**config.mk**
```make
export PLATFORM = asap7
export DESIGN_NAME = alu_cmd_sequencer_flat
export DESIGN_NICKNAME = d
export VERILOG_FILES = /design/src/rtl/alu_cmd_sequencer_if.sv /design/src/rtl/alu_cmd_sequencer.sv /design/src/flat_wrapper.sv
export SDC_FILE = /design/constraint.sdc
export NUM_CORES = 1
export LEC_CHECK = 0
export BUFFER_PORTS_ARGS = -buffer_cell BUFx4_ASAP7_75t_R
export CORE_UTILIZATION = 55
export CORNER = TC
export DETAILED_ROUTE_END_ITERATION = 7
export PLACE_DENSITY = 0.85
export SYNTH_ARGS = -nofsm -noshare
export SYNTH_HDL_FRONTEND = slang
export SYNTH_SLANG_ARGS = --single-unit
```
**constraint.sdc**
```tcl
# times in ps, capacitances in fF
create_clock -name clk -period 700 [get_ports clk]
set_clock_uncertainty 20 [all_clocks]
set_input_delay 70 -clock clk [delete_from_list [all_inputs] [get_ports clk]]
set_output_delay 70 -clock clk [all_outputs]
set_load 1 [all_outputs]
```
**src/rtl/alu_cmd_sequencer_if.sv**
```systemverilog
// Command, ALU-side and response signals of alu_cmd_sequencer, bundled for port use.
// slave = the sequencer itself; master = the controller/ALU environment around it.
interface alu_cmd_sequencer_if #(
    parameter int DW  = 32,
    parameter int OPW = 4
);
    // Command handshake from the controller
    logic              cmd_valid;
    logic              cmd_ready;
    logic [OPW-1:0]    cmd_op;
    logic              cmd_wide;
    logic [2*DW-1:0]   cmd_a;
    logic [2*DW-1:0]   cmd_b;

    // Combinational ALU connection
    logic [DW-1:0]     alu_A;
    logic [DW-1:0]     alu_B;
    logic [OPW-1:0]    alu_sel;
    logic              alu_Cin;
    logic [DW-1:0]     alu_Y;
    logic              alu_Cout;
    logic              alu_Negative;
    logic              alu_Zero;
    logic              alu_Overflow;

    // Response handshake back to the controller
    logic              rsp_valid;
    logic              rsp_ready;
    logic [2*DW-1:0]   rsp_y;
    logic [3:0]        rsp_flags;
    logic              rsp_illegal;
    logic              chk_err;

    modport slave (
        input  cmd_valid, cmd_op, cmd_wide, cmd_a, cmd_b,
        input  alu_Y, alu_Cout, alu_Negative, alu_Zero, alu_Overflow,
        input  rsp_ready,
        output cmd_ready,
        output alu_A, alu_B, alu_sel, alu_Cin,
        output rsp_valid, rsp_y, rsp_flags, rsp_illegal, chk_err
    );

    modport master (
        output cmd_valid, cmd_op, cmd_wide, cmd_a, cmd_b,
        output alu_Y, alu_Cout, alu_Negative, alu_Zero, alu_Overflow,
        output rsp_ready,
        input  cmd_ready,
        input  alu_A, alu_B, alu_sel, alu_Cin,
        input  rsp_valid, rsp_y, rsp_flags, rsp_illegal, chk_err
    );
endinterface

```
**src/rtl/alu_cmd_sequencer.sv**
```systemverilog
// Command front end for the 32-bit combinational ALU; sequences 64-bit ADD/SUB as two chained passes.
// Optional ALU_SELF_CHECK_EN adds a behavioural ALU model that raises a sticky chk_err on any mismatch.
module alu_cmd_sequencer #(
    parameter int DW  = 32,
    parameter int OPW = 4
) (
    input  logic                  clk,
    input  logic                  rst_n,
    alu_cmd_sequencer_if.slave    bus
);

    localparam logic [1:0] IDLE = 2'd0;
    localparam logic [1:0] LO   = 2'd1;
    localparam logic [1:0] HI   = 2'd2;
    localparam logic [1:0] RESP = 2'd3;

    localparam logic [OPW-1:0] OP_AND  = OPW'(0);
    localparam logic [OPW-1:0] OP_OR   = OPW'(1);
    localparam logic [OPW-1:0] OP_NOTA = OPW'(2);
    localparam logic [OPW-1:0] OP_NOR  = OPW'(3);
    localparam logic [OPW-1:0] OP_XOR  = OPW'(4);
    localparam logic [OPW-1:0] OP_NAND = OPW'(5);
    localparam logic [OPW-1:0] OP_ADD  = OPW'(6);
    localparam logic [OPW-1:0] OP_SUB  = OPW'(7);

    // Flag vector layout {N,Z,V,C}
    localparam int FLAG_Z = 2;
    localparam logic [3:0] ILLEGAL_FLAGS = 4'b0100;

    logic [1:0]       state;

    // Upper operand halves are the only part of the command still needed after accept;
    // the low halves go straight into the ALU drive registers.
    logic [DW-1:0]    a_hi;
    logic [DW-1:0]    b_hi;
    logic             wide_q;

    logic [DW-1:0]    alu_a_q;
    logic [DW-1:0]    alu_b_q;
    logic [OPW-1:0]   alu_sel_q;
    logic             alu_cin_q;

    logic [2*DW-1:0]  y_q;
    logic [3:0]       flags_q;
    logic             illegal_q;

    logic             cmd_legal;
    logic             cmd_arith;
    logic [3:0]       alu_flags;

    assign cmd_legal = (bus.cmd_op <= OP_SUB);
    assign cmd_arith = (bus.cmd_op == OP_ADD) || (bus.cmd_op == OP_SUB);
    assign alu_flags = {bus.alu_Negative, bus.alu_Zero, bus.alu_Overflow, bus.alu_Cout};

    // NOTE: state is updated with non-blocking assignments so every register in this
    // block samples the pre-edge values, independent of statement order.
    always_ff @(posedge clk or negedge rst_n) begin
        if (!rst_n) begin
            state     <= IDLE;
            a_hi      <= '0;
            b_hi      <= '0;
            wide_q    <= 1'b0;
            alu_a_q   <= '0;
            alu_b_q   <= '0;
            alu_sel_q <= '0;
            alu_cin_q <= 1'b0;
            y_q       <= '0;
            flags_q   <= '0;
            illegal_q <= 1'b0;
        end else begin
            case (state)
                IDLE: begin
                    if (bus.cmd_valid) begin
                        if (cmd_legal) begin
                            alu_a_q   <= bus.cmd_a[DW-1:0];
                            alu_b_q   <= bus.cmd_b[DW-1:0];
                            alu_sel_q <= bus.cmd_op;
                            alu_cin_q <= (bus.cmd_op == OP_SUB);
                            a_hi      <= bus.cmd_a[2*DW-1:DW];
                            b_hi      <= bus.cmd_b[2*DW-1:DW];
                            // Logic ops ignore cmd_wide and the upper operand bits
                            wide_q    <= bus.cmd_wide & cmd_arith;
                            illegal_q <= 1'b0;
                            state     <= LO;
                        end else begin
                            // ALU drive is left untouched so it does not toggle
                            y_q       <= '0;
                            flags_q   <= ILLEGAL_FLAGS;
                            illegal_q <= 1'b1;
                            state     <= RESP;
                        end
                    end
                end

                LO: begin
                    y_q     <= {{DW{1'b0}}, bus.alu_Y};
                    flags_q <= alu_flags;
                    if (wide_q) begin
                        alu_a_q   <= a_hi;
                        alu_b_q   <= b_hi;
                        alu_cin_q <= bus.alu_Cout;
                        state     <= HI;
                    end else begin
                        state <= RESP;
                    end
                end

                HI: begin
                    y_q[2*DW-1:DW] <= bus.alu_Y;
                    // flags_q[FLAG_Z] still holds the low-pass Zero here
                    flags_q <= {bus.alu_Negative, flags_q[FLAG_Z] & bus.alu_Zero,
                                bus.alu_Overflow, bus.alu_Cout};
                    state   <= RESP;
                end

                RESP: begin
                    if (bus.rsp_ready) begin
                        state <= IDLE;
                    end
                end

                default: state <= IDLE;
            endcase
        end
    end

    assign bus.cmd_ready   = (state == IDLE);
    assign bus.rsp_valid   = (state == RESP);
    assign bus.rsp_y       = y_q;
    assign bus.rsp_flags   = flags_q;
    assign bus.rsp_illegal = illegal_q;

    assign bus.alu_A   = alu_a_q;
    assign bus.alu_B   = alu_b_q;
    assign bus.alu_sel = alu_sel_q;
    assign bus.alu_Cin = alu_cin_q;

`ifdef ALU_SELF_CHECK_EN
    function automatic logic [DW-1:0] model_y(
        input logic [DW-1:0]  a,
        input logic [DW-1:0]  b,
        input logic [OPW-1:0] sel,
        input logic           cin
    );
        logic [DW-1:0] r;
        r = '0;
        case (sel)
            OP_AND:  r = a & b;
            OP_OR:   r = a | b;
            OP_NOTA: r = ~a;
            OP_NOR:  r = ~(a | b);
            OP_XOR:  r = a ^ b;
            OP_NAND: r = ~(a & b);
            OP_ADD:  r = a + b + DW'(cin);
            OP_SUB:  r = a + ~b + DW'(cin);
            default: r = '0;
        endcase
        return r;
    endfunction

    logic chk_err_q;

    // Only LO and HI present a meaningful ALU result; the flag is sticky until reset.
    always_ff @(posedge clk or negedge rst_n) begin
        if (!rst_n) begin
            chk_err_q <= 1'b0;
        end else if ((state == LO || state == HI) &&
                     (bus.alu_Y != model_y(alu_a_q, alu_b_q, alu_sel_q, alu_cin_q))) begin
            chk_err_q <= 1'b1;
        end
    end

    assign bus.chk_err = chk_err_q;
`else
    assign bus.chk_err = 1'b0;
`endif

endmodule

```
**src/flat_wrapper.sv**
```systemverilog
// flat-port wrapper written by rule: the top's interface ports become plain ports
module alu_cmd_sequencer_flat 
#(
    parameter int DW  = 32,
    parameter int OPW = 4
)
  (clk, rst_n, bus_cmd_valid, bus_cmd_op, bus_cmd_wide, bus_cmd_a, bus_cmd_b, bus_alu_Y, bus_alu_Cout, bus_alu_Negative, bus_alu_Zero, bus_alu_Overflow, bus_rsp_ready, bus_cmd_ready, bus_alu_A, bus_alu_B, bus_alu_sel, bus_alu_Cin, bus_rsp_valid, bus_rsp_y, bus_rsp_flags, bus_rsp_illegal, bus_chk_err);
  alu_cmd_sequencer_if #(.DW(DW), .OPW(OPW)) bus_i ();
  input  logic clk;
  input  logic rst_n;
  input wire logic [$bits(bus_i.cmd_valid)-1:0] bus_cmd_valid;
  input wire logic [$bits(bus_i.cmd_op)-1:0] bus_cmd_op;
  input wire logic [$bits(bus_i.cmd_wide)-1:0] bus_cmd_wide;
  input wire logic [$bits(bus_i.cmd_a)-1:0] bus_cmd_a;
  input wire logic [$bits(bus_i.cmd_b)-1:0] bus_cmd_b;
  input wire logic [$bits(bus_i.alu_Y)-1:0] bus_alu_Y;
  input wire logic [$bits(bus_i.alu_Cout)-1:0] bus_alu_Cout;
  input wire logic [$bits(bus_i.alu_Negative)-1:0] bus_alu_Negative;
  input wire logic [$bits(bus_i.alu_Zero)-1:0] bus_alu_Zero;
  input wire logic [$bits(bus_i.alu_Overflow)-1:0] bus_alu_Overflow;
  input wire logic [$bits(bus_i.rsp_ready)-1:0] bus_rsp_ready;
  output wire logic [$bits(bus_i.cmd_ready)-1:0] bus_cmd_ready;
  output wire logic [$bits(bus_i.alu_A)-1:0] bus_alu_A;
  output wire logic [$bits(bus_i.alu_B)-1:0] bus_alu_B;
  output wire logic [$bits(bus_i.alu_sel)-1:0] bus_alu_sel;
  output wire logic [$bits(bus_i.alu_Cin)-1:0] bus_alu_Cin;
  output wire logic [$bits(bus_i.rsp_valid)-1:0] bus_rsp_valid;
  output wire logic [$bits(bus_i.rsp_y)-1:0] bus_rsp_y;
  output wire logic [$bits(bus_i.rsp_flags)-1:0] bus_rsp_flags;
  output wire logic [$bits(bus_i.rsp_illegal)-1:0] bus_rsp_illegal;
  output wire logic [$bits(bus_i.chk_err)-1:0] bus_chk_err;
  assign bus_i.cmd_valid = bus_cmd_valid;
  assign bus_i.cmd_op = bus_cmd_op;
  assign bus_i.cmd_wide = bus_cmd_wide;
  assign bus_i.cmd_a = bus_cmd_a;
  assign bus_i.cmd_b = bus_cmd_b;
  assign bus_i.alu_Y = bus_alu_Y;
  assign bus_i.alu_Cout = bus_alu_Cout;
  assign bus_i.alu_Negative = bus_alu_Negative;
  assign bus_i.alu_Zero = bus_alu_Zero;
  assign bus_i.alu_Overflow = bus_alu_Overflow;
  assign bus_i.rsp_ready = bus_rsp_ready;
  assign bus_cmd_ready = bus_i.cmd_ready;
  assign bus_alu_A = bus_i.alu_A;
  assign bus_alu_B = bus_i.alu_B;
  assign bus_alu_sel = bus_i.alu_sel;
  assign bus_alu_Cin = bus_i.alu_Cin;
  assign bus_rsp_valid = bus_i.rsp_valid;
  assign bus_rsp_y = bus_i.rsp_y;
  assign bus_rsp_flags = bus_i.rsp_flags;
  assign bus_rsp_illegal = bus_i.rsp_illegal;
  assign bus_chk_err = bus_i.chk_err;
  alu_cmd_sequencer #(.DW(DW), .OPW(OPW)) u_core (.clk(clk), .rst_n(rst_n), .bus(bus_i));
endmodule
```
==> reports/metrics.yaml, run 1 <==
outcome: "complete, no violations"
fin_tns_setup_ps: 0
io_pins: 314
numCtsBuffers: 25
first_global_vias: 11000
coreArea_um2: 249
cts_setup_buffers: 0
synthCells: 984
cp_max_fo: 94
final_cell_area_um2: 198
dieHeight_um: 18.0
drtIter0Drc: 424
period_share_pct: 62.9
finalCriticalPeriod_ps: 440
cts_sinks: 205
p_int_mw: 1.22
p_total_mw: 1.83
die_x_um: 18.0
syn_avg_cell_area_um2: 0.143
antenna_left: 0
viasPerCell: 6.96
rsz0062_at_grt: "false"
antenna_cells: 0
slowest_delay_ps: 133
p_sw_share_pct: 33.5
layout.nets: 1805
synthDistinctLibCells: 27
overflow: 0
setup_violations: 0
crit_type: "reg -> reg"
slowest_stage: "DFFASRHQNx1"
slew_headroom_pct: 9.69
layout.cells.non_filler: 1764
power_density_mw_per_mm2: 9260
worstPathRequired_ps: 753
leakage_nw: 142
port_buffers: 312
p_switching_uw: 613
cts_tree: "done"
post-route-util_pct: 79.3
wl_m4_um: 682
initial_core_util_pct: 56.3
dp_hpwl_um: 2360
clkTransAtPathRegs_ps: 16
yosysWarningCount: 1
vias: 12300
place_congestion: 0.553
post-place-cells: 1542
synth_area_um2: 141
fmax_ghz: 2.27
first_pass_iters: 4
grt_max_degree: 205
drcViolationCount: 0
hold-worst-slack_ps: 3.91
hold_class: "in -> reg"
dr_wl_m3_um: 1990
start_kind: "register"
place_area_um2: 178
clk_path_buf_depth: 3
fp-row-count: 58
crit_chain: "BUFx3, AND3x1, AO21x1, OA21x2"
cp-end-kind: "register"
clockPowerShare_pct: 15.5
finalWirelength_um: 3970
clockRootBuffer: "BUFx4"
routedLengthm2_um: 1070
slew_violations: 0
worst_pin_slew_ps: 289
p_comb_share_pct: 50.1
dieArea_um2: 323
finalWorstSetupSlack_ps: 260
clk_latency_ps: 97
synth_seq_cells: 205
worstPathArrival_ps: 493
wl_per_cell_um: 2.25
grt_pass1_wl_um: 5760
ys_seq_area_share_pct: 55.3
grt_usage_pct: 13.6
ir_drop_mv: 4.43
layout-area-overhead-vs-synth_pct: 40.7
drive_above_1_share_pct: 38.5
rrSetupSlack_ps: 260
pre_cts_ws_ps: 283
seqPwrFrac_pct: 34.4
hold_viol: 0
htree_num_levels: 1
maxCapViolCount: 0
cells by family after synthesis:
group	share of synthesized area (%)
AO/OA/AOI/OAI	23.4
XOR/XNOR	0.114
buffers and inverters	11.9
flip-flops	55.3
other	0.0622
AND/OR/NAND/NOR	9.18
cell usage in the layout, fill, tap and decap left out, drive strengths merged:
cell and count:
AOI22 2, OA211 1, AO33 1, BUF 545, OR3 1, AO22 3, AND2 2, NAND2 3
OA21 67, AO32 64, AND4 1, INV 209, DFFASRHQN 205, NOR2 3, AND3 133, AO21 200
TIEHI 205, TIELO 1, OR2 1, XOR2 1
timing repair:
action,4_1_cts,5_1_grt
endpoints found under the hold margin,140,70
hold buffers,115,63
gates resized for setup,0,0
sequential cells by signal, indices dropped and copies added, names as in the netlist:
name,flops
u_core.bus.rsp_y,64
u_core.a_hi,32
u_core.b_hi,32
u_core.bus.alu_A,32
u_core.bus.alu_B,32
u_core.bus.alu_sel,4
u_core.bus.rsp_flags,4
u_core.state,2
u_core.bus.alu_Cin,1
u_core.bus.rsp_illegal,1
u_core.wide_q,1
metal layers:
layer	vias up	share of wire (%)	GRT usage, %
M4	236	17	5.54
M5	2	5.8	4.42
M3	1341	50	27.8
M6	2	0	0
M1	4371	-	-
M7	-	0	0
M2	6318	27	29.6
critical path: cells and delay by family, from the launching register on:
family	cells	cell delay, ps
simple gates	1	57
buf+inv	1	108
flops	1	133
compound gates	2	40
layout make-up:
class | instances | area [um^2]
inverters | 209 | 9.19
fillers | 1039 | 51.6
clock buffers | 43 | 6.21
repair buffers | 502 | 46.3
flip-flops and latches | 205 | 77.7
tie cells | 206 | 9.01
well taps | 116 | 3.38
multi-input cells | 483 | 46.0
synthesized netlist by cell type:
library cell  count  area, um^2
TIEHIx1           1      0.0437
AOI22x1           2       0.292
OA211x2           1       0.117
NOR2x1            3       0.262
AND2x4            1       0.146
INVx1           207        9.05
BUFx2            58        4.23
BUFx4f            5       0.583
OR2x2             1      0.0875
AND3x4            2       0.408
INVx2             2       0.117
AND2x2            1      0.0875
BUFx6f           15        2.19
AO33x2            1       0.146
AND4x1            1       0.102
XOR2x2            1       0.160
OA21x2           67        6.84
AO21x1          189        16.5
OR3x1             1      0.0875
BUFx3             7       0.612
AO32x1           64        7.46
AO21x2           11        1.12
NAND2x1           3       0.262
AND3x1          131        11.5
DFFASRHQNx1     205        77.7
TIELOx1           1      0.0437
AO22x1            3       0.394
power by group through the flow:
| stage | sequential [mW] | combinational, mW | clock [mW] |
|---|---|---|---|
| 5_1_grt | 0.636 | 0.955 | 0.295 |
| 6_report | 0.630 | 0.917 | 0.285 |
| 4_1_cts | 0.628 | 0.898 | 0.282 |
| 3_5_place_dp | 0.635 | 0.884 | 0 |
| 3_3_place_gp | 0.632 | 0.874 | 0 |
| 2_1_floorplan | 0.622 | 0.639 | 0 |
worst paths after layout:
kind                                        from               endpoint  depth (start not counted)
min reg2reg                u_core.bus.alu_sel[3]  u_core.bus.alu_sel[3]                          1
max                              u_core.state[1]   u_core.bus.alu_B[18]                          4
min                                bus_alu_Y[16]   u_core.bus.rsp_y[16]                          3
max in group asynchronous                  rst_n        u_core.b_hi[10]                          6
min in group asynchronous                  rst_n   u_core.bus.rsp_y[47]                          5
max reg2reg                      u_core.state[1]   u_core.bus.alu_B[18]                          4
(Power assumes the default switching activity.)
==> run 2: changes to the inputs <==
- CORE_UTILIZATION: 55 -> 54
- PLACE_DENSITY: 0.85 -> 0.84
- clock period: 700 -> 430 ps (I/O delays scaled with it)
==> run 2 against run 1 <==
Against the previous run:
- worst setup slack lost 210 ps
- sequential cell count unchanged
- count of clock-buffer cells in the layout fell by 3
- die area up 1.7%
- routed wire length rose by 21%
==> reports/metrics.yaml, run 2 (synthesis gave the netlist of run 1 again) <==
timing.rr.end: "u_core.bus.alu_B[25]"
layout-area-overhead-vs-synth_pct: 56.3
first_global_vias: 12500  # +13%
initial_core_util_pct: 54.8  # -1.5 points
fillers: 882  # -15%
vias: 14300  # +16%
first_pass_iters: 4  # unchanged
fin_tns_setup_ps: 0  # unchanged
setup_violations: 0  # unchanged
worst_pin_slew_ps: 181  # -108 ps
power_density_mw_per_mm2: 14200  # +54%
finalCriticalPeriod_ps: 378
dieHeight_um: 18.1  # +0.82%
slew_headroom_pct: 43.6  # +34 points
grt_max_degree: 98  # -52%
rsz0062_at_grt: "false"
largest_reg_flops: 64  # unchanged
endpoint: "bus_rsp_valid"
reg2reg_from: "u_core.state[1]"
leakage_nw: 166  # +17%
final_common_cell: "BUFx2"
htree_num_levels: 1  # unchanged
io_pins: 314  # unchanged
ir_drop_mv: 7.66  # +73%
multi_input_area_um2: 46.0  # unchanged
critPathLaunch: "u_core.state[0]"
antenna_left: 0  # unchanged
cts_sinks: 205  # unchanged
drtIter0Drc: 432  # +1.9%
antenna_cells: 0  # unchanged
viasPerCell: 6.91  # -0.72%
layout_common_cells: "BUFx2 (481), BUFx4 (314), INVx1 (206)"
grt_pass1_wl_um: 6610  # +15%
drcViolationCount: 0  # unchanged
outcome: "complete, no violations"
layout.nets: 2105  # +17%
wl_per_cell_um: 2.33  # +3.3%
maxCapViolCount: 0  # unchanged
clk_latency_ps: 99  # +3 ps
dr_wl_m3_um: 2460  # +23%
hold_viol: 0  # unchanged
seq_area_um2: 77.7  # unchanged
clk_path_buf_depth: 3  # unchanged
p_total_mw: 3.13  # +71%
finalWirelength_um: 4810  # +21%
coreArea_um2: 256  # +2.8%
start_kind: "register"
cts_setup_buffers: 0  # unchanged
hold_class: "in -> reg"
dp_hpwl_um: 2400  # +1.7%
period_share_pct: 87.8
cp-end-kind: "primary output"
dieArea_um2: 329  # +1.7%
slew_violations: 0  # unchanged
cts_hold_buf: 320  # +180%
cts_tree: "done"
clockRootBuffer: "BUFx4"
grt_usage_pct: 15.7  # +2.1 points
die_x_um: 18.1  # +0.82%
worstPathRequired_ps: 367  # -386 ps
worstPathArrival_ps: 315  # -179 ps
fp-row-count: 59  # +1.7%
numCtsBuffers: 25  # unchanged
wl_m4_um: 822  # +21%
port_buffers: 312  # unchanged
clkTransAtPathRegs_ps: 16  # about the same
routedLengthm2_um: 1190  # +11%
cp_max_fo: 39  # -59%
crit_type: "reg -> out"
rrSetupSlack_ps: 58  # -202 ps
place_congestion: 0.563  # +1.8%
fmax_ghz: 2.65
reg2regPathDepth: 5  # +1
overflow: 0  # unchanged
drive_above_1_share_pct: 47.9  # +9.4 points
[run 2: changes by cell type in the layout (fill, tap and decap cells not counted), sizes merged]
cell,delta
BUF,+297
INV,+2
[run 2: per-stage QoR]
step / hold WS [ps] / cells / cell area (um^2) / setup slack [ps] / util [%]
after floorplan: 1.84 / 1188 / 149 / 179 / -
after global placement: 38.9 / 1551 / 179 / 91.9 / 69.9
after detailed placement: 39.3 / 1551 / 179 / 90.5 / 69.9
after CTS: -32.4 / 1913 / 209 / 56.4 / 81.4
after global routing: -1.43 / 2065 / 220 / 40.9 / 85.7
final: 2.64 / 2065 / 220 / 52.3 / 85.7
[run 2: area by class of cell]
cell class	instances	share of cell area, %
Clock inverter	2	0.0730
Sequential cell	205	35.4
Tap cell	118	1.57
Multi-Input combinational cell	483	20.9
Clock buffer	40	2.65
Timing Repair Buffer	802	31.1
Tie cell	206	4.10
Inverter	209	4.18
[run 2: worst max-delay path, cell delays in order, from the launching register on]
cell	delay, ps
DFFASRHQNx1	77
BUFx3	58
NOR2x1	38
BUFx4	38
[run 2: worst min-delay path by stage]
stage	from	to	slack [ps]	depth (start not counted)
final	bus_cmd_a[35]	u_core.a_hi[3]	3	5
after global routing	bus_cmd_b[63]	u_core.b_hi[31]	-1	5
after global placement	u_core.bus.alu_sel[3]	u_core.bus.alu_sel[3]	39	1
after floorplan	rst_n	u_core.a_hi[0]	2	0
after detailed placement	u_core.bus.alu_sel[3]	u_core.bus.alu_sel[3]	39	1
after CTS	bus_cmd_b[63]	u_core.b_hi[31]	-32	3
[run 2: power by group]
part	switching (mW)	internal [mW]	leakage, nW
combinational	0.781	0.868	123
sequential	0.0926	0.930	34.9
clock	0.206	0.252	7.80
total	1.08	2.05	166
[run 2: routing by layer]
metal,GRT usage (%),part of all wire (%),vias up
M1,-,-,4970
M2,31.8,25,7296
M3,33.1,51,1706
M4,6.58,17,282
M5,6.04,6.8,4
M6,0,0.10,2
M7,0,0.042,-
